File: src/rtl/track_readback.sv
// Tracker readback FIFO: captures 16-bit accumulator dumps and serves them one byte per toggle request.
// Define TRACK_READBACK_TAG_EN to prefix each word with a {overflow, seq[6:0]} tag byte.
module track_readback #(
    parameter int DEPTH_LOG2 = 4
) (
    input  logic                  clk,
    input  logic                  reset,
    input  logic                  dump,
    input  logic [15:0]           accumulator,
    input  logic                  rd_req,
    output logic                  rd_ack,
    output logic [7:0]            rd_data,
    output logic                  rd_valid,
    output logic [DEPTH_LOG2:0]   count,
    output logic                  overflow,
    input  logic                  clear_overflow
);

    localparam int DEPTH = 1 << DEPTH_LOG2;
    localparam logic [DEPTH_LOG2:0] COUNT_FULL = (DEPTH_LOG2 + 1)'(DEPTH);
    localparam logic [DEPTH_LOG2:0] COUNT_ONE  = (DEPTH_LOG2 + 1)'(1);

`ifdef TRACK_READBACK_TAG_EN
    typedef enum logic [1:0] {ST_TAG, ST_LO, ST_HI} state_t;
    localparam state_t ST_IDLE = ST_TAG;
`else
    typedef enum logic {ST_LO, ST_HI} state_t;
    localparam state_t ST_IDLE = ST_LO;
`endif

    state_t                 state_q, state_d;
    logic                   req_q;
    logic                   ack_q, ack_d;
    logic [7:0]             data_q, data_d;
    logic                   valid_q, valid_d;
    logic [DEPTH_LOG2:0]    count_q, count_d;
    logic                   ovf_q, ovf_d;
    logic [DEPTH_LOG2-1:0]  wr_ptr_q, wr_ptr_d;
    logic [DEPTH_LOG2-1:0]  rd_ptr_q, rd_ptr_d;
    logic [15:0]            mem_q [DEPTH];
`ifdef TRACK_READBACK_TAG_EN
    logic [6:0]             seq_q, seq_d;
`endif

    logic        req;
    logic        full;
    logic        pop;
    logic        push;
    logic        drop;
    logic [15:0] head;

    assign req  = rd_req != req_q;
    assign full = count_q == COUNT_FULL;
    assign head = mem_q[rd_ptr_q];

    always_comb begin
        state_d = state_q;
        ack_d   = ack_q;
        data_d  = data_q;
        valid_d = valid_q;
        pop     = 1'b0;
        if (req) begin
            ack_d = ~ack_q;
            case (state_q)
`ifdef TRACK_READBACK_TAG_EN
                ST_TAG: begin
                    if (count_q != '0) begin
                        data_d  = {ovf_q, seq_q};
                        valid_d = 1'b1;
                        state_d = ST_LO;
                    end else begin
                        data_d  = 8'h00;
                        valid_d = 1'b0;
                    end
                end
                ST_LO: begin
                    data_d  = head[7:0];
                    valid_d = 1'b1;
                    state_d = ST_HI;
                end
`else
                ST_LO: begin
                    if (count_q != '0) begin
                        data_d  = head[7:0];
                        valid_d = 1'b1;
                        state_d = ST_HI;
                    end else begin
                        data_d  = 8'h00;
                        valid_d = 1'b0;
                    end
                end
`endif
                ST_HI: begin
                    // Head stays in place until its high byte goes out, so HI never sees an empty FIFO.
                    data_d  = head[15:8];
                    valid_d = 1'b1;
                    pop     = 1'b1;
                    state_d = ST_IDLE;
                end
                default: begin
                    data_d  = 8'h00;
                    valid_d = 1'b0;
                    state_d = ST_IDLE;
                end
            endcase
        end
    end

    always_comb begin
        push     = dump && (!full || pop);
        drop     = dump && full && !pop;
        wr_ptr_d = push ? wr_ptr_q + 1'b1 : wr_ptr_q;
        rd_ptr_d = pop ? rd_ptr_q + 1'b1 : rd_ptr_q;
        count_d  = count_q;
        if (push && !pop) begin
            count_d = count_q + COUNT_ONE;
        end else if (pop && !push) begin
            count_d = count_q - COUNT_ONE;
        end
        // A dropped word outranks a clear on the same edge.
        ovf_d = drop ? 1'b1 : (clear_overflow ? 1'b0 : ovf_q);
`ifdef TRACK_READBACK_TAG_EN
        seq_d = pop ? seq_q + 7'd1 : seq_q;
`endif
    end

    always_ff @(posedge clk) begin
        req_q <= rd_req;
        if (reset) begin
            state_q  <= ST_IDLE;
            ack_q    <= 1'b0;
            data_q   <= 8'h00;
            valid_q  <= 1'b0;
            count_q  <= '0;
            ovf_q    <= 1'b0;
            wr_ptr_q <= '0;
            rd_ptr_q <= '0;
`ifdef TRACK_READBACK_TAG_EN
            seq_q    <= '0;
`endif
        end else begin
            state_q  <= state_d;
            ack_q    <= ack_d;
            data_q   <= data_d;
            valid_q  <= valid_d;
            count_q  <= count_d;
            ovf_q    <= ovf_d;
            wr_ptr_q <= wr_ptr_d;
            rd_ptr_q <= rd_ptr_d;
`ifdef TRACK_READBACK_TAG_EN
            seq_q    <= seq_d;
`endif
        end
    end

    always_ff @(posedge clk) begin
        if (!reset && push) begin
            mem_q[wr_ptr_q] <= accumulator;
        end
    end

    assign rd_ack   = ack_q;
    assign rd_data  = data_q;
    assign rd_valid = valid_q;
    assign count    = count_q;
    assign overflow = ovf_q;

endmodule

File: config.mk
export PLATFORM = ihp-sg13g2
export DESIGN_NAME = track_readback
export DESIGN_NICKNAME = d
export VERILOG_FILES = /design/src/rtl/track_readback.sv
export SDC_FILE = /design/constraint.sdc
export NUM_CORES = 1
export LEC_CHECK = 0
export BUFFER_PORTS_ARGS = -buffer_cell sg13g2_buf_2
export CAP_MARGIN = 20
export CORE_ASPECT_RATIO = 0.5
export CORE_MARGIN = 24
export CORE_UTILIZATION = 66
export DETAILED_ROUTE_END_ITERATION = 6
export PLACE_DENSITY = 0.88
export SYNTH_ARGS = -nofsm -noshare
export SYNTH_HDL_FRONTEND = slang
export SYNTH_SLANG_ARGS = --single-unit
File: constraint.sdc
create_clock -name clk -period 3.7 [get_ports clk]
set_input_delay 1.11 -clock clk [delete_from_list [all_inputs] [get_ports clk]]
set_output_delay 1.11 -clock clk [all_outputs]
set_load 0.01 [all_outputs]
==> flow_metrics.py, run 1 <==
metrics = {
    "run_status": {
        "status": "completed",
    },
    "logic_synthesis": {
        "synth_area_leaders": "dfrbpq_1, mux2_1, mux4_1",
        "yosysTopAreaCell": "dfrbpq_1",
        "synth_cells": 943,
        "synth_seq_cells": 286,
        "netlist_area_sq_mm": 0.0249,
        "postSynthAreaPerCell_sq_um": 26.4,
        "ys_types": 38,
        "ys_seq_area_frac": 0.563,
        "synth_ff_type": "dfrbpq_1",
        "synth_top_area_frac": 0.563,
        "yosys_warnings": 1,
    },
    "cts": {
        "insertion_delay_ns": 0.30,
        "cts_resized": 0,
        "hold_buffers": 0,
        "cts_sinks": 286,
        "cts_root_buffer": "buf_8",
        "cts_tree": "done",
        "cts_buffers": 45,
        "cts_htree_levels": 3,
        "path_clk_slew_ns": 0.03,
        "clock_path_buffers": 3,
        "cts_setup_buffers": 0,
    },
    "sta": {
        "drv_slew": 0,
        "clock_skew_ns": 0.00520,
        "hold_viol": 0,
        "tns_ns": 0,
        "fin_crit_sh": 0.761,
        "worst_slew_pin_slew_ns": 0.616,
        "whs_ns": 0.307,
        "drv_fanout": 0,
        "fmax_mhz": 355,
        "relSlewSlack": 0.754,
        "setup_viol": 0,
        "rsz0062_at_grt": "false",
        "fin_crit_ns": 2.81,
    },
    "detailed_routing": {
        "avgViaCountPerCell": 6.32,
        "drt_pass1_iterations": 5,
        "drt-total-wl_um": 44700,
        "route.metal4.wl_um": 1660,
        "vias": 8324,
        "post_drt_wl_per_cell_um": 33.9,
        "drc": 0,
        "drtIter0Drc": 521,
        "route.metal3.wl_um": 20100,
        "metal2Wirelength_um": 22900,
        "ant_nets": 0,
    },
    "power": {
        "p_total_mw": 8.02,
        "p_per_area_mw_per_mm2": 282,
        "vdd_ir_drop_max_mv": 4.54,
        "p_leak_nw": 728,
    },
    "floorplan": {
        "die_h_um": 185,
        "initial_utilization": 0.686,
        "die_x_um": 323,
        "dieArea_sq_mm": 0.0598,
        "num_rows": 35,
        "fp.coreArea_sq_mm": 0.0363,
        "boundaryPins": 37,
        "nWellTaps": 0,
    },
    "global_route": {
        "grt_antenna_before_repair": 0,
        "grt.overflow.total": 0,
        "grt_max_degree": 9,
        "gr-usage-all-layers": 0.0981,
        "grt_first_pass_wirelength_um": 68300,
        "grt_pass1_vias": 8765,
    },
    "worst_setup_path": {
        "crit_fanout": 8,
        "critPathRequiredTime_ns": 3.88,
        "cp-start-kind": "input pin",
        "end_kind": "register",
        "cp.arrival_ns": 2.99,
        "crit_type": "input pin to register",
    },
    "cells_and_area": {
        "syn2layout_area_growth_pct": 14.0,
        "layout-drive-gt1-share": 0.0835,
        "final_nets": 1335,
        "antenna_cells": 0,
        "fin_util": 0.782,
    },
    "job": {
        "cap_violations": 0,
    },
    "place": {
        "portBuffers": 36,
        "hpwl_um": 32100,
        "place_congestion": 0.461,
    },
    "hold_path": {
        "hold_path.class": "register to register",
    },
}
-- layout by cell type (no fill, tap or decap), types with 10 or more instances in the layout --
master and count:
a21oi_1 10, a22oi_1 22, buf_1 98, buf_16 40, buf_2 42, dfrbpq_1 286
mux2_1 270, mux4_1 52, nand2_1 21, nand2b_1 16, nand3_1 11, nor2_1 39
nor2b_1 19, nor3_1 10, o21ai_1 10, tiehi 286
-- cell type report --
type | count | area, sq um
clock buffers | 49 | 2030
fillers | 1171 | 7920
multi-input cells | 546 | 9140
tie cells | 286 | 2080
repair buffers | 140 | 1090
clock inverters | 1 | 7.26
inverters | 9 | 49.0
flip-flops and latches | 286 | 14000
-- state kept, by name, indices dropped and copies added, names as in the netlist, named ones only --
name / flops
mem_q: 256
rd_ptr_q: 4
rd_data: 8
wr_ptr_q: 4
count: 5
rd_valid: 1
rd_ack: 1
req_q: 1
overflow: 1
state_q: 1
-- worst paths after layout --
kind | start | endpoint | slack [ns] | cells after the start
hold reg to reg | overflow$_SDFFE_PP0P_ | overflow$_SDFFE_PP0P_ | 0.31 | 2
setup reg to reg | register | rd_data[5]$_SDFFE_PP0P_ | 1.57 | 9
setup / recovery | rd_req | mem_q[2][10]$_DFFE_PP_ | 0.89 | 8
hold / removal | overflow$_SDFFE_PP0P_ | overflow$_SDFFE_PP0P_ | 0.31 | 2
-- metrics by stage --
stage | worst slack [ns] | cells | instance area (sq um)
global route | 0.810 | 1317 | 28400
detailed placement | 0.678 | 1267 | 26400
floorplan | 1.32 | 1228 | 27000
finish | 0.886 | 1317 | 28400
global placement | 0.782 | 1267 | 26400
CTS | 0.941 | 1317 | 28400
-- cells in the mapped netlist, drive strengths merged, types with 11 or more instances --
library cell,count
nand2,21
mux2,279
nor2,42
buf,101
a22oi,22
a21oi,11
dfrbpq,286
mux4,52
nand2b,17
nand3,11
nor2b,20
-- kinds of logic after synthesis --
family                 after synthesis  synth area share
AND/OR/NAND/NOR                    150            0.0533
XOR/XNOR                            15           0.00874
AO/OA/AOI/OAI                       50            0.0215
flip-flops                         286             0.563
buffers and inverters              110            0.0703
other                                1          0.000291
multiplexers                       331             0.283
-- report_power, final --
group	internal [mW]	switching, mW	total, mW
registers	4.60	0.131	4.73
logic	0.362	0.281	0.643
clock network	1.74	0.901	2.65
-- worst max-delay path, stage by stage --
cell and delay, ns:
buf_2 0.06, xnor2_1 0.23, nand2b_2 0.27, a21oi_2 0.11, nand3_1 0.20, nor2b_1 0.54, buf_2 0.28, mux2_1 0.19
-- metal layers --
metal   part of all wire  up-vias  GRT usage
Metal5           0.00013        -          0
Metal2              0.51     3916      0.240
Metal4             0.037        2    0.00260
Metal3              0.45      279      0.159
Metal1                 -     4127          -
(Power assumes the default switching activity.)
==> inputs of run 2 (changes only) <==
--- a/config.mk
+++ b/config.mk
@@ -9,9 +9,9 @@
 export CAP_MARGIN = 20
 export CORE_ASPECT_RATIO = 0.5
 export CORE_MARGIN = 24
-export CORE_UTILIZATION = 66
+export CORE_UTILIZATION = 61
 export DETAILED_ROUTE_END_ITERATION = 6
-export PLACE_DENSITY = 0.88
+export PLACE_DENSITY = 0.82
 export SYNTH_ARGS = -nofsm -noshare
 export SYNTH_HDL_FRONTEND = slang
 export SYNTH_SLANG_ARGS = --single-unit
==> constraint.sdc (replaced) <==
create_clock -name clk -period 2.9 [get_ports clk]
set_input_delay 0.87 -clock clk [delete_from_list [all_inputs] [get_ports clk]]
set_output_delay 0.87 -clock clk [all_outputs]
set_load 0.01 [all_outputs]
==> run 2 against run 1 <==
  * First-iteration DRC count down 22%
  * Global-route usage fell by 0.88 points
  * Combinational power up 26%
  * Sequential power grew 27%
  * Clock skew about the same
  * Core utilization is 6.3 points lower
==> flow_metrics.py, run 2 (synthesized netlist as in run 1, its figures left out) <==
metrics = {
    "cts": {
        "path_clk_slew_ns": 0.02,
        "clock_path_buffers": 3,
        "cts_setup_buffers": 0,
        "cts_resized": 0,
        "cts_tree": "done",
        "insertion_delay_ns": 0.26,
        "cts_root_buffer": "buf_16",
        "cts_htree_levels": 3,
        "cts_buffers": 45,
        "cts_sinks": 286,
        "hold_buffers": 0,
    },
    "cells_and_area": {
        "syn2layout_area_growth_pct": 15.3,
        "regMostFlops": "mem_q",
        "antenna_cells": 0,
        "regArea_sq_mm": 0.0140,
        "num-fill-cells": 1528,
        "final_nets": 1345,
        "layout_common_cells": "dfrbpq_1, tiehi, mux2_1",
        "largest_reg_flops": 256,
        "multi_input_area_sq_mm": 0.00914,
        "stdcell_count": 1327,
        "layout-drive-gt1-share": 0.0874,
    },
    "worst_setup_path": {
        "crit_fanout": 8,
        "end_kind": "register",
        "cpPeakStageDelay_ns": 0.41,
        "crit_chain": "buf_2 > xnor2_1 > nand2b_2 > a21o_1 > nor4_1 > buf_1 > mux2_1",
        "cp.arrival_ns": 2.45,
        "cp_slowest_cell": "buf_1",
        "critPathRequiredTime_ns": 3.04,
        "cp-start-kind": "input pin",
        "crit_type": "input pin to register",
    },
    "sta": {
        "drv_slew": 0,
        "hold_viol": 0,
        "worst_slack_ns": 0.592,
        "fin_crit_sh": 0.796,
        "relSlewSlack": 0.793,
        "fmax_mhz": 433,
        "worst_slew_pin_slew_ns": 0.518,
        "fin_crit_ns": 2.31,
        "clock_skew_ns": 0.00532,
        "whs_ns": 0.296,
        "drv_fanout": 0,
        "setup_viol": 0,
        "tns_ns": 0,
        "rsz0062_at_grt": "false",
    },
    "job": {
        "cap_violations": 0,
    },
    "power": {
        "p_int_mw": 8.79,
        "switchingPower_mw": 1.69,
        "p_per_area_mw_per_mm2": 365,
        "clockPowerShare": 0.348,
        "pwr-share-comb": 0.078,
        "p_total_mw": 10.5,
        "pwr-share-seq": 0.575,
        "power_switching_share": 0.162,
        "p_leak_nw": 923,
        "vdd_ir_drop_max_mv": 2.46,
    },
    "detailed_routing": {
        "drc": 0,
        "avgViaCountPerCell": 6.09,
        "ant_nets": 0,
        "drt-total-wl_um": 43500,
        "drtIter0Drc": 404,
        "vias": 8079,
        "drt_pass1_iterations": 5,
        "post_drt_wl_per_cell_um": 32.8,
    },
    "global_route": {
        "grt.overflow.total": 0,
        "grt_util_metal4": 0.000203,
        "grt_busiest_layer": "Metal2",
        "grt_first_pass_wirelength_um": 66000,
        "grt_use_metal3": 0.151,
        "grt_antenna_before_repair": 0,
        "grt_pass1_vias": 8701,
        "use_metal2": 0.212,
        "gr-usage-all-layers": 0.0893,
        "grt_max_degree": 9,
    },
    "floorplan": {
        "num_rows": 37,
        "die_x_um": 334,
        "nWellTaps": 0,
        "die_h_um": 191,
        "fp.coreArea_sq_mm": 0.0399,
        "dieArea_sq_mm": 0.0637,
        "initial_utilization": 0.624,
        "boundaryPins": 37,
    },
    "place": {
        "hpwl_um": 31900,
        "dpl_worst_slack_ns": 0.377,
        "dp.cells": 1277,
        "place_congestion": 0.457,
        "portBuffers": 36,
    },
    "hold_path": {
        "hold_path.class": "register to register",
    },
    "run_status": {
        "status": "completed",
    },
}
-- run 2: power groups by stage --
stage | sequential [mW] | combinational, mW | clock, mW
global route | 6.05 | 0.887 | 3.79
detailed placement | 6.06 | 0.793 | 0
finish | 6.02 | 0.813 | 3.65
CTS | 6.02 | 0.808 | 3.66
floorplan | 6.00 | 0.668 | 0
global placement | 6.04 | 0.778 | 0
-- run 2: path summary, 6_finish.rpt --
kind	from	to	slack (ns)	depth (start not counted)
setup reg to reg	register	rd_data[3]$_SDFFE_PP0P_	0.96	8
hold / removal	overflow$_SDFFE_PP0P_	overflow$_SDFFE_PP0P_	0.30	2
setup / recovery	rd_req	mem_q[8][15]$_DFFE_PP_	0.59	7
hold reg to reg	overflow$_SDFFE_PP0P_	overflow$_SDFFE_PP0P_	0.30	2
-- run 2: layout make-up --
class / count / share of cell area
Multi-Input combinational cell: 546 / 0.318
Clock buffer: 49 / 0.0774
Inverter: 9 / 0.00171
Timing Repair Buffer: 150 / 0.0426
Tie cell: 286 / 0.0722
Clock inverter: 1 / 0.000253
Sequential cell: 286 / 0.488
-- run 2: critical path: cells and delay by family --
kind,cells,cell delay (ns)
multiplexers,1,0.25
AO/OA/AOI/OAI,1,0.19
XOR/XNOR,1,0.12
AND/OR/NAND/NOR,2,0.53
buffers and inverters,2,0.48
-- run 2: through the flow --
step | util | area [sq um]
after floorplan | - | 27000
after global placement | 0.663 | 26500
after detailed placement | 0.663 | 26500
after CTS | 0.719 | 28700
after global routing | 0.719 | 28700
final | 0.719 | 28700
-- run 2: metal layers --
| layer | wire length, um | vias up | part of all wire |
|---|---|---|---|
| Metal5 | 31 | - | 0.00071 |
| Metal4 | 815 | 4 | 0.019 |
| Metal3 | 20200 | 151 | 0.47 |
| Metal2 | 22400 | 3777 | 0.52 |
| Metal1 | - | 4147 | - |
==> inputs of run 3 (changes only) <==
==> constraint.sdc (replaced) <==
create_clock -name clk -period 2.2 [get_ports clk]
set_input_delay 0.66 -clock clk [delete_from_list [all_inputs] [get_ports clk]]
set_output_delay 0.66 -clock clk [all_outputs]
set_load 0.01 [all_outputs]
==> run 3 against run 2 <==
  * Wire length increased by 0.53%
  * Largest power group unchanged
  * Clock power up 32%
  * Sequential cell count unchanged
  * Critical path type unchanged
  * Global-route usage about the same
  * Via count barely moved
  * Die area stayed put
  * Register-to-register slack lost 0.55 ns
  * Sequential power rose by 32%
  * Highest routed layer is now Metal4
  * Clock skew increased by 0.00081 ns
==> flow_metrics.py, run 3 (synthesized netlist as in run 1, its figures left out) <==
metrics = {
    "global_route": {
        "grt_max_degree": 9,
        "grt_pass1_vias": 8810,
        "grt_first_pass_wirelength_um": 66500,
        "gr-usage-all-layers": 0.0893,
        "grt.overflow.total": 0,
        "grt_antenna_before_repair": 0,
    },
    "cts": {
        "path_clk_slew_ns": 0.02,
        "cts_tree": "done",
        "cts_sinks": 286,
        "cts_root_buffer": "buf_16",
        "cts_setup_buffers": 0,
        "hold_buffers": 0,
        "cts_buffers": 45,
        "cts_resized": 0,
        "insertion_delay_ns": 0.27,
        "clock_path_buffers": 3,
        "cts_htree_levels": 3,
    },
    "hold_path": {
        "min_from": "overflow$_SDFFE_PP0P_",
        "hold_path.class": "register to register",
        "whs_endpoint": "overflow$_SDFFE_PP0P_",
        "min_path_cells": 2,
    },
    "cells_and_area": {
        "final_nets": 1354,
        "layout-drive-gt1-share": 0.112,
        "regArea_sq_mm": 0.0140,
        "multi_input_area_sq_mm": 0.00914,
        "largest_reg_flops": 256,
        "antenna_cells": 0,
        "syn2layout_area_growth_pct": 16.7,
        "regMostFlops": "mem_q",
        "layout_common_cells": "dfrbpq_1, tiehi, mux2_1",
        "num-fill-cells": 1536,
    },
    "sta": {
        "worst_slack_ns": 0.313,
        "fmax_mhz": 530,
        "worst_slew_pin_slew_ns": 0.441,
        "rsz0062_at_grt": "false",
        "fin_crit_ns": 1.89,
        "clock_skew_ns": 0.00613,
        "hold_viol": 0,
        "drv_slew": 0,
        "fin_crit_sh": 0.858,
        "setup_viol": 0,
        "tns_ns": 0,
        "drv_fanout": 0,
        "relSlewSlack": 0.824,
    },
    "detailed_routing": {
        "routed.top_layer": "Metal4",
        "drc": 0,
        "drt-total-wl_um": 43700,
        "avgViaCountPerCell": 6.05,
        "metal2Wirelength_um": 23100,
        "post_drt_wl_per_cell_um": 32.7,
        "route.metal4.wl_um": 506,
        "drt_pass1_iterations": 4,
        "ant_nets": 0,
        "drtIter0Drc": 379,
        "vias": 8078,
        "route.metal3.wl_um": 20100,
    },
    "job": {
        "cap_violations": 0,
    },
    "run_status": {
        "status": "completed",
    },
    "worst_setup_path": {
        "crit_type": "input pin to register",
        "critPathRequiredTime_ns": 2.35,
        "crit_fanout": 7,
        "r2r-end": "rd_data[4]$_SDFFE_PP0P_",
        "cp.arrival_ns": 2.03,
        "cp-start-kind": "input pin",
        "cpPeakStageDelay_ns": 0.31,
        "cp_slowest_cell": "buf_1",
        "rrSetupSlack_ns": 0.41,
        "r2r_cells": 7,
        "crit_chain": "buf_2 > xnor2_1 > nand2b_2 > a21oi_2 > nand3b_1 > nor2_1 > buf_1 > mux2_1",
        "end_kind": "register",
    },
    "floorplan": {
        "initial_utilization": 0.624,
        "die_h_um": 191,
        "num_rows": 37,
        "nWellTaps": 0,
        "boundaryPins": 37,
        "die_x_um": 334,
        "fp.coreArea_sq_mm": 0.0399,
        "dieArea_sq_mm": 0.0637,
    },
    "place": {
        "hpwl_um": 31800,
        "place_congestion": 0.460,
        "dpl_worst_slack_ns": 0.0660,
        "portBuffers": 36,
    },
    "power": {
        "p_per_area_mw_per_mm2": 476,
        "vdd_ir_drop_max_mv": 4.82,
        "p_int_mw": 11.6,
        "clockPowerShare": 0.349,
        "p_leak_nw": 905,
        "power_switching_share": 0.162,
        "pwr-share-seq": 0.573,
        "switchingPower_mw": 2.24,
        "pwr-share-comb": 0.078,
    },
}
-- run 3: changes by cell type in the layout (fill, tap and decap cells not counted), sizes merged --
cell	delta
buf	+9
-- run 3: per-stage QoR --
stage / instance area (sq um) / cells / util / hold slack [ns] / total power, mW
after floorplan: 27000 / 1228 / - / 0.297 / 8.79
after global placement: 26800 / 1286 / 0.672 / 0.293 / 8.99
after detailed placement: 26800 / 1286 / 0.672 / 0.292 / 9.04
after CTS: 29100 / 1336 / 0.728 / 0.301 / 13.8
after global routing: 29100 / 1336 / 0.728 / 0.313 / 14.2
final: 29100 / 1336 / 0.728 / 0.299 / 13.8
-- run 3: final cells by class --
| class | instances | share of cell area |
|---|---|---|
| flip-flops and latches | 286 | 0.482 |
| multi-input cells | 546 | 0.314 |
| clock buffers | 49 | 0.0764 |
| tie cells | 286 | 0.0714 |
| repair buffers | 159 | 0.0542 |
| inverters | 9 | 0.00168 |
| clock inverters | 1 | 0.000250 |
-- run 3: critical path: cells and delay by family --
family / cells / cell delay (ns)
AO/OA/AOI/OAI: 1 / 0.10
XOR/XNOR: 1 / 0.10
multiplexers: 1 / 0.23
AND/OR/NAND/NOR: 3 / 0.57
buffers and inverters: 2 / 0.38
-- run 3: worst max path at each step --
| stage | start | end | slack [ns] | depth (start not counted) |
|---|---|---|---|---|
| after floorplan | rd_req | mem_q[15][10]$_DFFE_PP_ | 0.27 | 12 |
| after global placement | rd_req | mem_q[5][14]$_DFFE_PP_ | 0.12 | 8 |
| after detailed placement | rd_req | mem_q[13][11]$_DFFE_PP_ | 0.07 | 8 |
| after CTS | rd_req | mem_q[13][11]$_DFFE_PP_ | 0.35 | 8 |
| after global routing | rd_req | mem_q[13][11]$_DFFE_PP_ | 0.26 | 8 |
| final | rd_req | mem_q[13][11]$_DFFE_PP_ | 0.31 | 8 |
-- run 3: power by group through the flow --
stage                     Combinational [mW]  Sequential (mW)  Clock [mW]
after CTS                               1.07             7.94        4.83
after global routing                    1.17             7.97        5.01
final                                   1.08             7.94        4.82
after detailed placement                1.05             7.99           0
after floorplan                        0.880             7.91           0
after global placement                  1.03             7.96           0
-- run 3: layer usage --
metal | vias up | GRT usage
Metal5 | - | 0
Metal4 | 0 | 0.000338
Metal3 | 99 | 0.151
Metal2 | 3821 | 0.212
Metal1 | 4158 | -
